==> src/rtl/bin_bcd_seq.sv <==
// Sequential binary-to-BCD converter (double dabble), one input bit per clock.
// Optional leading-zero mask output Blank enabled by defining BIN_BCD_BLANK_EN.
module bin_bcd_seq #(
    parameter int unsigned BIN_W  = 10,
    parameter int unsigned DIGITS = 4
) (
    input  logic                  clk,
    input  logic                  rst,
    input  logic                  St,
    input  logic [BIN_W-1:0]      A,
    output logic [4*DIGITS-1:0]   B,
    output logic                  Busy,
    output logic                  Done
`ifdef BIN_BCD_BLANK_EN
    ,
    output logic [DIGITS-1:0]     Blank
`endif
);

    localparam int unsigned BCD_W = 4 * DIGITS;
    localparam int unsigned CNT_W = $clog2(BIN_W + 1);

    typedef enum logic [1:0] {
        S_IDLE  = 2'd0,
        S_SHIFT = 2'd1,
        S_DONE  = 2'd2
    } state_t;

    state_t             state_q;
    logic [BIN_W-1:0]   shift_q;
    logic [BCD_W-1:0]   acc_q;
    logic [CNT_W-1:0]   cnt_q;
    logic [BCD_W-1:0]   acc_adj;
    logic [BCD_W-1:0]   acc_d;

    // Add-3 to every digit >= 5, then shift the next binary bit in; carry out of the top digit is dropped.
    always_comb begin
        acc_adj = '0;
        for (int i = 0; i < int'(DIGITS); i++) begin
            if (acc_q[4*i +: 4] >= 4'd5) begin
                acc_adj[4*i +: 4] = acc_q[4*i +: 4] + 4'd3;
            end else begin
                acc_adj[4*i +: 4] = acc_q[4*i +: 4];
            end
        end
        acc_d = BCD_W'({acc_adj, shift_q[BIN_W-1]});
    end

`ifdef BIN_BCD_BLANK_EN
    logic [DIGITS-1:0] blank_d;
    logic              higher_zero;

    // Digit i is blank when it and every digit above it are zero; digit 0 always shows.
    always_comb begin
        blank_d     = '0;
        higher_zero = 1'b1;
        for (int i = int'(DIGITS) - 1; i >= 1; i--) begin
            higher_zero = higher_zero & (acc_d[4*i +: 4] == 4'd0);
            blank_d[i]  = higher_zero;
        end
    end
`endif

    always_ff @(posedge clk or posedge rst) begin
        if (rst) begin
            state_q <= S_IDLE;
            shift_q <= '0;
            acc_q   <= '0;
            cnt_q   <= '0;
            B       <= '0;
            Busy    <= 1'b0;
            Done    <= 1'b0;
`ifdef BIN_BCD_BLANK_EN
            Blank   <= '0;
`endif
        end else begin
            Done <= 1'b0;
            case (state_q)
                S_IDLE, S_DONE: begin
                    if (St) begin
                        shift_q <= A;
                        acc_q   <= '0;
                        cnt_q   <= CNT_W'(BIN_W);
                        Busy    <= 1'b1;
                        state_q <= S_SHIFT;
                    end else begin
                        state_q <= S_IDLE;
                    end
                end
                S_SHIFT: begin
                    shift_q <= shift_q << 1;
                    acc_q   <= acc_d;
                    cnt_q   <= cnt_q - CNT_W'(1);
                    if (cnt_q == CNT_W'(1)) begin
                        B       <= acc_d;
`ifdef BIN_BCD_BLANK_EN
                        Blank   <= blank_d;
`endif
                        Busy    <= 1'b0;
                        Done    <= 1'b1;
                        state_q <= S_DONE;
                    end
                end
                default: begin
                    Busy    <= 1'b0;
                    state_q <= S_IDLE;
                end
            endcase
        end
    end

endmodule
==> config.mk <==
export PLATFORM = ihp-sg13g2
export DESIGN_NAME = bin_bcd_seq
export DESIGN_NICKNAME = d
export VERILOG_FILES = /design/src/rtl/bin_bcd_seq.sv
export SDC_FILE = /design/constraint.sdc
export NUM_CORES = 1
export LEC_CHECK = 0
export ABC_AREA = 1
export BUFFER_PORTS_ARGS = -buffer_cell sg13g2_buf_1
export CORE_UTILIZATION = 50
export CTS_CLUSTER_DIAMETER = 50
export CTS_CLUSTER_SIZE = 8
export DETAILED_ROUTE_END_ITERATION = 16
export PLACE_DENSITY = 0.76
export SYNTH_ARGS = -nofsm -noshare
export SYNTH_HDL_FRONTEND = slang
export SYNTH_SLANG_ARGS = --single-unit
export TNS_END_PERCENT = 30
==> constraint.sdc <==
create_clock -name clk -period 1.4 [get_ports clk]
set_input_delay 0.28 -clock clk [delete_from_list [all_inputs] [get_ports clk]]
set_output_delay 0.28 -clock clk [all_outputs]
set_load 0.01 [all_outputs]
==> results of run 1 <==
==> stage by stage <==
stage / utilization (%) / hold slack, ns
6_report: 58.9 / 0.238
5_1_grt: 58.9 / 0.226
4_1_cts: 58.9 / 0.225
3_5_place_dp: 56.8 / 0.281
3_3_place_gp: 56.8 / 0.278
2_1_floorplan: - / 0.278
==> worst register-to-register path, stage by stage (launching register included) <==
cell	delay [ns]
dfrbpq_1	0.20
inv_2	0.06
nor2_2	0.15
buf_1	0.18
buf_1	0.16
buf_1	0.15
a221oi_1	0.11
==> layout make-up <==
cell class	instances	area share, %
Multi-Input combinational cell	161	30.3
Inverter	35	4.24
Clock buffer	9	2.83
Clock inverter	6	0.706
Sequential cell	50	53.0
Timing Repair Buffer	55	8.91
==> per-layer routing <==
layer | vias to the layer above | routed length, um
Metal1 | 979 | -
Metal2 | 765 | 3550
Metal3 | 21 | 2910
Metal4 | 0 | 82
Metal5 | - | 0
==> cells in the mapped netlist <==
| cell type | number | area share [%] |
|---|---|---|
| buf_1 | 4 | 0.71 |
| inv_2 | 3 | 0.53 |
| a21oi_2 | 1 | 0.35 |
| buf_2 | 4 | 0.88 |
| a21oi_1 | 6 | 1.3 |
| nand2_1 | 82 | 14 |
| nand3_1 | 8 | 1.8 |
| nand2b_1 | 1 | 0.22 |
| nor3_1 | 10 | 2.2 |
| xnor2_1 | 5 | 1.8 |
| nand2_2 | 1 | 0.26 |
| nor2_2 | 1 | 0.26 |
| inv_1 | 32 | 4.2 |
| nor2_1 | 7 | 1.2 |
| o21ai_1 | 28 | 6.2 |
| a221oi_1 | 9 | 3.2 |
| mux2_1 | 2 | 0.88 |
| dfrbpq_1 | 50 | 60 |
==> power by group <==
group	switching [W]	internal [W]	total [W]
logic	0.000975	0.000555	0.00153
registers	0.000199	0.00282	0.00301
clock network	0.000308	0.000250	0.000557
==> layout by cell type, fill, tap and decap left out, types with 2 or more instances in the layout <==
| master | n |
|---|---|
| inv_2 | 3 |
| a221oi_1 | 9 |
| mux2_1 | 2 |
| a21oi_1 | 6 |
| buf_1 | 51 |
| buf_4 | 10 |
| inv_1 | 38 |
| xnor2_1 | 5 |
| o21ai_1 | 28 |
| nor2_1 | 7 |
| buf_2 | 3 |
| nand2_1 | 82 |
| nand3_1 | 8 |
| dfrbpq_1 | 50 |
| nor3_1 | 10 |
==> worst max path at each step <==
stage | startpoint | to | slack, ns | cells after the start
finish | state_q[0]$_DFFE_PP0P_ | shift_q[6]$_DFFE_PP0P_ | 0.26 | 6
global route | state_q[0]$_DFFE_PP0P_ | shift_q[4]$_DFFE_PP0P_ | 0.14 | 6
CTS | state_q[0]$_DFFE_PP0P_ | shift_q[4]$_DFFE_PP0P_ | 0.26 | 6
detailed placement | state_q[0]$_DFFE_PP0P_ | shift_q[4]$_DFFE_PP0P_ | 0.28 | 6
global placement | state_q[0]$_DFFE_PP0P_ | shift_q[3]$_DFFE_PP0P_ | 0.33 | 6
floorplan | rst | B[0]$_DFFE_PP0P_ | 0.04 | 1
==> kinds of logic (layout without fill, tap and decap cells) <==
family / after synthesis / count (layout)
and+or+nand+nor: 110 / 110
xor gates and xnor gates: 5 / 5
AOI/OAI and AO/OA: 44 / 44
DFF: 50 / 50
buffers and inverters: 43 / 105
muxes: 2 / 2
==> sequential cells by signal (all words and copies together), names as in the netlist <==
name	flops
acc_q	16
B	16
Done	1
state_q	2
Busy	1
shift_q	10
cnt_q	4
==> impl_metrics.env, run 1 <==
export IMPL_pwr_density_cell_nw_per_um2=1100
export IMPL_cpMaxStageDelayCell="dfrbpq_1"
export IMPL_rsz0062_at_grt="false"
export IMPL_vias=1765
export IMPL_ys_ff_latch=50
export IMPL_start_kind="flip-flop"
export IMPL_syn_nets=267
export IMPL_slew_viol_final=0
export IMPL_syn_area_um2=4110
export IMPL_die_h_um=126
export IMPL_drive_above_1_share_pct=6.01
export IMPL_place_gp_congestion=0.505
export IMPL_io_pins=31
export IMPL_wire_per_inst_um=20.7
export IMPL_core_area_um2=7850
export IMPL_cp_data_required_time_ns=1.50
export IMPL_grtUsageTotal_pct=6.21
export IMPL_clkTransAtPathRegs_ns=0.05
export IMPL_synth_xor_area_share_pct=1.76
export IMPL_die_area_um2=15800
export IMPL_seq_area_um2=2450
export IMPL_cts_buffers=9
export IMPL_taps=0
export IMPL_synth_compound_area_share_pct=11.0
export IMPL_fmax_mhz=877
export IMPL_multi_input_area_um2=1400
export IMPL_postCtsSetupBuffers=0
export IMPL_p_total_w=0.00510
export IMPL_grt_use_metal4_pct=0
export IMPL_hold_end="shift_q[0]$_DFFE_PP0P_"
export IMPL_yosys_cell_types_count=18
export IMPL_path_class="reg -> reg"
export IMPL_synth_comb_area_leader="simple AND/OR/NAND/NOR gates"
export IMPL_cp_slowest_stage_delay_ns=0.20
export IMPL_hold_path_startpoint="A[0]"
export IMPL_start_util_pct=52.4
export IMPL_arrival_ns=1.24
export IMPL_min_period_over_period_pct=81.5
export IMPL_status="finished clean"
export IMPL_busiest_layer="Metal2"
export IMPL_diodes=0
export IMPL_worst_slew_pin_slew_ns=0.203
export IMPL_drv_fanout=0
export IMPL_fin_setup_tns_ns=0
export IMPL_critical_path_top_delay_family="buffers and inverters"
export IMPL_die_w_um=126
export IMPL_worstReg2RegStart="state_q[0]$_DFFE_PP0P_"
export IMPL_finalClockSkew_ns=0.00647
export IMPL_hold_path_class="in -> reg"
export IMPL_crit_fanout=7
export IMPL_fill_cells=421
export IMPL_place_inst=301
export IMPL_via_per_inst=5.59
export IMPL_clk_latency_ns=0.24
export IMPL_grt_pass1_wl_um=11000
export IMPL_routed_wirelength_um=6540
export IMPL_leakage_nw=222
export IMPL_path_cells="inv_2 > nor2_2 > buf_1 > buf_1 > buf_1 > a221oi_1"
export IMPL_route_detailed_drc=0
export IMPL_clockBufferDepth=2
export IMPL_critPathCaptureType="flip-flop"
export IMPL_metal2_usage_pct=16.0
export IMPL_worst_slack_ns=0.260
export IMPL_placed_area_um2=4460
export IMPL_numPortBuffers=30
export IMPL_reg2reg_depth=6
export IMPL_r2r_end="shift_q[6]$_DFFE_PP0P_"
export IMPL_hold_buffers=0
export IMPL_drv_cap=0
export IMPL_rrSetupSlack_ns=0.26
export IMPL_post_cts_resized=0
export IMPL_design_area_um2=4620
export IMPL_dp_hpwl_um=5160
export IMPL_seq_area_frac_synth_pct=59.6
export IMPL_dr_pass1_iters=4
export IMPL_yosys_warnings=1
export IMPL_htree_levels=3
export IMPL_setup_violations=0
export IMPL_final_cells=316
export IMPL_cpMostUsedCell="buf_1"
export IMPL_cts_sinks=50
export IMPL_grt_start_max_net_pins=9
export IMPL_root_buffer="buf_4"
export IMPL_row_count=23
export IMPL_yosys_area_share_simple_pct=20.4
export IMPL_synth_cells=254
export IMPL_areaGrowthSynthToFinish_pct=12.4
export IMPL_ir_drop_mv=8.30
export IMPL_antenna_found_initial=0
export IMPL_path_buf_inv=4
export IMPL_use_metal3_pct=9.63
export IMPL_gr_total_overflow=0
export IMPL_whs_path_depth=3
export IMPL_first_iter_violations=102
export IMPL_cts_tree="done"
export IMPL_dp_slack_ns=0.281
export IMPL_synth_mux_area_fraction_pct=0.882
export IMPL_min_period_ns=1.14
export IMPL_relSlewSlack_pct=91.9
export IMPL_antenna_left=0
export IMPL_num_nets_final=325
export IMPL_first_global_vias=1883
export IMPL_syn_avg_cell_area_um2=16.2
export IMPL_final_hold_violation_count=0
No activity file was read; power rests on OpenSTA's default activity.
==> run 2, diff against run 1 <==
ABC_AREA = 0   (was 1)
clock period = 0.9 ns   (was 1.4 ns; I/O delays follow)
==> run 2 against run 1 <==
- the flow now finishes with violations (negative setup slack)
- combinational power grew 70%
- critical endpoint is now B[0]$_DFFE_PP0P_
- clock skew shrank 0.0027 ns
- critical path type unchanged
- largest cell class unchanged
- via count grew 0.45%
==> impl_metrics.env, run 2 <==
export IMPL_drv_cap=0
export IMPL_dr_wl_metal4_um=176
export IMPL_grtUsageTotal_pct=6.21
export IMPL_worst_slack_ns=-0.0436
export IMPL_yosys_cell_types_count=23
export IMPL_place_gp_congestion=0.468
export IMPL_syn_nets=239
export IMPL_design_area_um2=5020
export IMPL_wl_metal2_um=4030
export IMPL_p_int_w=0.00592
export IMPL_die_area_um2=15600
export IMPL_final_util_pct=64.7
export IMPL_ir_drop_mv=12.3
export IMPL_grt_start_max_net_pins=9
export IMPL_drv_fanout=0
export IMPL_cp_slowest_stage_delay_ns=0.19
export IMPL_ys_flop_type="dfrbpq_1"
export IMPL_cts_sinks=50
export IMPL_yosys_warnings=1
export IMPL_root_buffer="buf_4"
export IMPL_power_frac_comb_pct=31.8
export IMPL_gr_total_overflow=0
export IMPL_seqPwrFrac_pct=57.7
export IMPL_ys_top_cells_by_area="dfrbpq_1 (61%), o21ai_1 (8.8%), nand2_1 (8.1%)"
export IMPL_cpMaxStageDelayCell="dfrbpq_1"
export IMPL_hold_end="shift_q[1]$_DFFE_PP0P_"
export IMPL_wl_metal3_um=2670
export IMPL_final_cells=309
export IMPL_whs_path_depth=3
export IMPL_syn_area_um2=4030
export IMPL_routed_wirelength_um=6870
export IMPL_synth_cells=226
export IMPL_first_iter_violations=105
export IMPL_hold_path_startpoint="A[1]"
export IMPL_syn_avg_cell_area_um2=17.8
export IMPL_final_hold_violation_count=0
export IMPL_p_sw_w=0.00225
export IMPL_num_nets_final=318
export IMPL_worst_slew_pin_slew_ns=0.241
export IMPL_ys_top_cells_by_count="dfrbpq_1 (50), nand2_1 (45), o21ai_1 (39)"
export IMPL_path_buf_inv=2
export IMPL_place_inst=283
export IMPL_dr_pass1_iters=4
export IMPL_swShare_pct=27.5
export IMPL_min_period_ns=0.944
export IMPL_status="finished, violations left"
export IMPL_leakage_nw=203
export IMPL_path_class="reg -> reg"
export IMPL_areaGrowthSynthToFinish_pct=24.6
export IMPL_dp_hpwl_um=5010
export IMPL_wire_per_inst_um=22.2
export IMPL_critPathCaptureType="flip-flop"
export IMPL_start_kind="flip-flop"
export IMPL_io_pins=31
export IMPL_numPortBuffers=30
export IMPL_rrSetupSlack_ns=-0.04
export IMPL_slew_viol_final=0
export IMPL_antenna_found_initial=0
export IMPL_fmax_mhz=1060
export IMPL_crit_fanout=4
export IMPL_placed_area_um2=4520
export IMPL_die_h_um=125
export IMPL_core_area_um2=7760
export IMPL_via_per_inst=5.74
export IMPL_path_cells="nor2b_2 > nand4_1 > buf_2 > buf_8 > mux2_1"
export IMPL_pwr_density_cell_nw_per_um2=1630
export IMPL_drive_above_1_share_pct=19.7
export IMPL_synth_top_area_share_pct=60.8
export IMPL_vias=1773
export IMPL_grt_pass1_wl_um=10800
export IMPL_first_global_vias=1820
export IMPL_reg_largest_list="B x16, acc_q x16, shift_q x10"
export IMPL_arrival_ns=1.06
export IMPL_clockBufferDepth=2
export IMPL_rsz0062_at_grt="true"
export IMPL_yosysMostFrequentCell="dfrbpq_1"
export IMPL_worstReg2RegStart="state_q[0]$_DFFE_PP0P_"
export IMPL_taps=0
export IMPL_reg2reg_depth=5
export IMPL_setup_violations=19
export IMPL_row_count=23
export IMPL_die_w_um=125
export IMPL_htree_levels=3
export IMPL_r2r_end="B[0]$_DFFE_PP0P_"
export IMPL_route_detailed_drc=0
export IMPL_finalClockSkew_ns=0.00379
export IMPL_seq_area_frac_synth_pct=60.8
export IMPL_clkTransAtPathRegs_ns=0.05
export IMPL_relSlewSlack_pct=90.4
export IMPL_critical_path_top_delay_family="simple AND/OR/NAND/NOR gates"
export IMPL_clockPowerShare_pct=10.5
export IMPL_antenna_left=0
export IMPL_cts_buffers=9
export IMPL_start_util_pct=51.9
export IMPL_ys_ff_latch=50
export IMPL_dp_slack_ns=-0.0503
export IMPL_diodes=0
export IMPL_layout_common_cells="dfrbpq_1 (50), buf_1 (50), o21ai_1 (39), nand2_1 (28), nand2_2 (17)"
export IMPL_cp_data_required_time_ns=1.02
export IMPL_min_period_over_period_pct=105
export IMPL_violations="negative setup slack"
export IMPL_cts_tree="done"
export IMPL_synth_area_leader_cell="dfrbpq_1"
export IMPL_clk_latency_ns=0.23
export IMPL_hold_path_class="in -> reg"
[run 2: cell count changes after synthesis, moves of 4 or more]
cell / before / now
nand2_1: 82 / 45
inv_1: 32 / 8
a22oi_1: 0 / 15
o21ai_1: 28 / 39
a221oi_1: 9 / 0
nor2_1: 7 / 16
nand3_1: 8 / 1
or2_1: 0 / 6
xnor2_1: 5 / 0
a21oi_1: 6 / 10
[run 2: timing repair]
item | 4_1_cts | 5_1_grt
setup buffers | 1 | 10
gates resized for setup | 10 | 33
pin swaps | 12 | 8
endpoints found under the setup margin | 22 | 42
hold buffers | 0 | 0
cloned | 0 | 0
[run 2: worst min-delay path, cell delays in order]
cell,delay [ns]
buf_1,0.05
a22oi_1,0.05
nand2_1,0.03
[run 2: power by group through the flow]
stage / Sequential (W) / Combinational, W / Clock, W
after detailed placement: 0.00472 / 0.00208 / 0
after floorplan: 0.00468 / 0.00131 / 0
final: 0.00471 / 0.00260 / 0.000861
after global routing: 0.00480 / 0.00287 / 0.000959
after global placement: 0.00470 / 0.00201 / 0
after CTS: 0.00469 / 0.00214 / 0.000884
[run 2: layer usage]
metal | share of wire (%) | track usage, % | up-vias
Metal5 | 0 | 0 | -
Metal4 | 2.6 | 0 | 0
Metal3 | 39 | 8.71 | 31
Metal2 | 59 | 17.2 | 763
Metal1 | - | - | 979
[run 2: final cells by class]
class,instances,area (um2)
fillers,390,2740
flip-flops and latches,50,2450
multi-input cells,158,1510
repair buffers,77,842
clock buffers,9,131
inverters,9,56.2
clock inverters,6,32.7
[run 2: cell families after synthesis]
group,synth area share (%)
XOR/XNOR,1.08
AND/OR/NAND/NOR,16.6
flip-flops,60.8
buffers and inverters,3.56
AO/OA/AOI/OAI,15.7
multiplexers,2.25
[run 2: through the flow]
step	setup TNS [ns]	power (W)	hold WS, ns
after floorplan	0	0.00599	0.262
after global placement	-0.0938	0.00671	0.272
after detailed placement	-0.545	0.00680	0.277
after CTS	-0.337	0.00772	0.127
after global routing	-2.38	0.00863	0.126
final	-0.312	0.00817	0.136
[run 2: how the worst max path moves through the flow]
stage	end	cells past startpoint	slack [ns]	start
finish	B[0]$_DFFE_PP0P_	5	-0.04	state_q[0]$_DFFE_PP0P_
global route	B[0]$_DFFE_PP0P_	5	-0.10	state_q[0]$_DFFE_PP0P_
CTS	B[0]$_DFFE_PP0P_	5	-0.04	state_q[0]$_DFFE_PP0P_
detailed placement	B[13]$_DFFE_PP0P_	6	-0.05	state_q[0]$_DFFE_PP0P_
global placement	B[10]$_DFFE_PP0P_	5	-0.02	state_q[0]$_DFFE_PP0P_
floorplan	B[7]$_DFFE_PP0P_	5	0.009	state_q[0]$_DFFE_PP0P_
==> run 3, diff against run 2 <==
CORE_ASPECT_RATIO = 2   (was not set)
==> run 3 against run 2 <==
- the run still ends with negative setup slack unresolved
- critical path depth grew 2
- count of clock-buffer cells in the layout did not move
- first-iteration DRC count is 20% higher
- sequential share of layout area increased by 2.4 points
- sequential power is 0.8% lower
- power down 4.4%
- die area rose by 2.4%
- core utilization fell by 3.7 points
- sequential cell count did not move
- cell count down 1.9%
- largest cell class unchanged
- highest routed layer unchanged
==> impl_metrics.env, run 3 (synthesis results as in run 2) <==
export IMPL_status="finished, violations left"
export IMPL_violations="negative setup slack"
export IMPL_taps=0
export IMPL_wire_per_inst_um=22.6
export IMPL_first_iter_violations=126
export IMPL_numPortBuffers=30
export IMPL_wl_metal3_um=2480
export IMPL_start_util_pct=51.4
export IMPL_dp_hpwl_um=5190
export IMPL_clkTransAtPathRegs_ns=0.05
export IMPL_p_sw_w=0.00216
export IMPL_dr_wl_metal4_um=170
export IMPL_p_total_w=0.00781
export IMPL_clk_latency_ns=0.23
export IMPL_drv_fanout=0
export IMPL_path_class="reg -> reg"
export IMPL_root_buffer="buf_4"
export IMPL_crit_fanout=5
export IMPL_pwr_density_cell_nw_per_um2=1630
export IMPL_row_count=33
export IMPL_clockBufferDepth=2
export IMPL_layout_commonest_cell="buf_1"
export IMPL_antenna_left=0
export IMPL_num_nets_final=312
export IMPL_p_int_w=0.00564
export IMPL_min_period_over_period_pct=101
export IMPL_die_h_um=162
export IMPL_wl_metal2_um=4210
export IMPL_grtUsageTotal_pct=6.52
export IMPL_route_detailed_drc=0
export IMPL_leakage_nw=216
export IMPL_start_kind="flip-flop"
export IMPL_design_area_um2=4780
export IMPL_critPathCaptureType="flip-flop"
export IMPL_drive_above_1_share_pct=12.9
export IMPL_seqPwrFrac_pct=59.8
export IMPL_clockPowerShare_pct=11.1
export IMPL_hold_path_class="in -> reg"
export IMPL_setup_violations=4
export IMPL_arrival_ns=1.02
export IMPL_first_global_vias=1806
export IMPL_routed_wirelength_um=6860
export IMPL_place_gp_congestion=0.474
export IMPL_areaGrowthSynthToFinish_pct=18.8
export IMPL_htree_levels=3
export IMPL_slew_viol_final=0
export IMPL_finalClockSkew_ns=0.00521
export IMPL_place_inst=279
export IMPL_die_w_um=98.5
export IMPL_cp_data_required_time_ns=1.02
export IMPL_swShare_pct=27.7
export IMPL_grt_start_max_net_pins=9
export IMPL_cts_tree="done"
export IMPL_relSlewSlack_pct=91.6
export IMPL_via_per_inst=6.02
export IMPL_placed_area_um2=4470
export IMPL_final_hold_violation_count=0
export IMPL_ir_drop_mv=12.9
export IMPL_grt_pass1_wl_um=11200
export IMPL_drv_cap=0
export IMPL_gr_total_overflow=0
export IMPL_io_pins=31
export IMPL_hold_buffers=0
export IMPL_worst_slack_ns=-0.00658
export IMPL_antenna_found_initial=0
export IMPL_diodes=0
export IMPL_layout_common_cells="buf_1 (51), dfrbpq_1 (49), nand2_1 (45), o21ai_1 (39)"
export IMPL_worst_slew_pin_slew_ns=0.212
export IMPL_vias=1823
export IMPL_die_area_um2=15900
export IMPL_core_area_um2=7840
export IMPL_cts_buffers=9
export IMPL_fmax_mhz=1100
export IMPL_rsz0062_at_grt="true"
export IMPL_reg_largest_list="B x16, acc_q x16, shift_q x10"
export IMPL_power_frac_comb_pct=29.1
export IMPL_min_period_ns=0.907
export IMPL_cts_sinks=50
export IMPL_dr_pass1_iters=4
export IMPL_final_cells=303
run 3: changes by cell type in the layout (fill, tap and decap cells not counted), moves of 2 or more:
cell	previous run	this run
nand2_1	28	45
nand2_2	17	0
buf_4	12	14
buf_8	15	5
run 3: per-stage QoR:
stage	utilization, %	setup TNS (ns)	worst slack (ns)	hold WS, ns
after detailed placement	56.9	-0.283	-0.0420	0.274
after CTS	59.9	-0.293	-0.0427	0.126
after global placement	56.9	-0.0999	-0.0242	0.270
after floorplan	-	0	0.00905	0.262
final	61.0	-0.0120	-0.00658	0.131
after global routing	61.0	-1.53	-0.0788	0.125
run 3: power groups by stage:
stage | clock network, W | logic [W] | registers [W]
after global placement | 0 | 0.00201 | 0.00468
after detailed placement | 0 | 0.00206 | 0.00471
after floorplan | 0 | 0.00131 | 0.00468
after CTS | 0.000889 | 0.00217 | 0.00467
after global routing | 0.000966 | 0.00256 | 0.00476
final | 0.000864 | 0.00227 | 0.00467
run 3: area by class of cell:
class / count / area, um2
fillers: 413 / 3060
clock buffers: 9 / 131
multi-input cells: 158 / 1460
inverters: 9 / 56.2
clock inverters: 6 / 32.7
repair buffers: 71 / 651
flip-flops and latches: 50 / 2450
run 3: critical path, stage by stage (launching register included):
cell and delay, ns:
dfrbpq_1 0.18, nor2b_2 0.08, buf_2 0.10, nor2_2 0.16
buf_1 0.11, buf_1 0.07, nand2_1 0.05, nand2_1 0.04
run 3: final timing paths:
path,from,endpoint,slack [ns],cells past startpoint
max,state_q[0]$_DFFE_PP0P_,shift_q[6]$_DFFE_PP0P_,-0.007,7
min,A[7],shift_q[7]$_DFFE_PP0P_,0.13,3
max reg2reg,state_q[0]$_DFFE_PP0P_,shift_q[6]$_DFFE_PP0P_,-0.007,7
min reg2reg,B[6]$_DFFE_PP0P_,B[6]$_DFFE_PP0P_,0.28,2
max in group asynchronous,rst,acc_q[5]$_DFFE_PP0P_,0.39,3
min in group asynchronous,rst,Busy$_DFFE_PP0P_,0.23,2
run 3: repair_timing:
item                                    CTS  global route
pin swaps                                 3             3
endpoints found under the setup margin   24            46
gates resized for setup                   7            13
setup buffers                             5             4
run 3: per-layer routing:
metal	global-route usage [%]	up-vias	share of wire (%)
Metal5	0	-	0
Metal4	0.243	0	2.5
Metal3	8.41	37	36
Metal2	18.6	816	61
Metal1	-	970	-
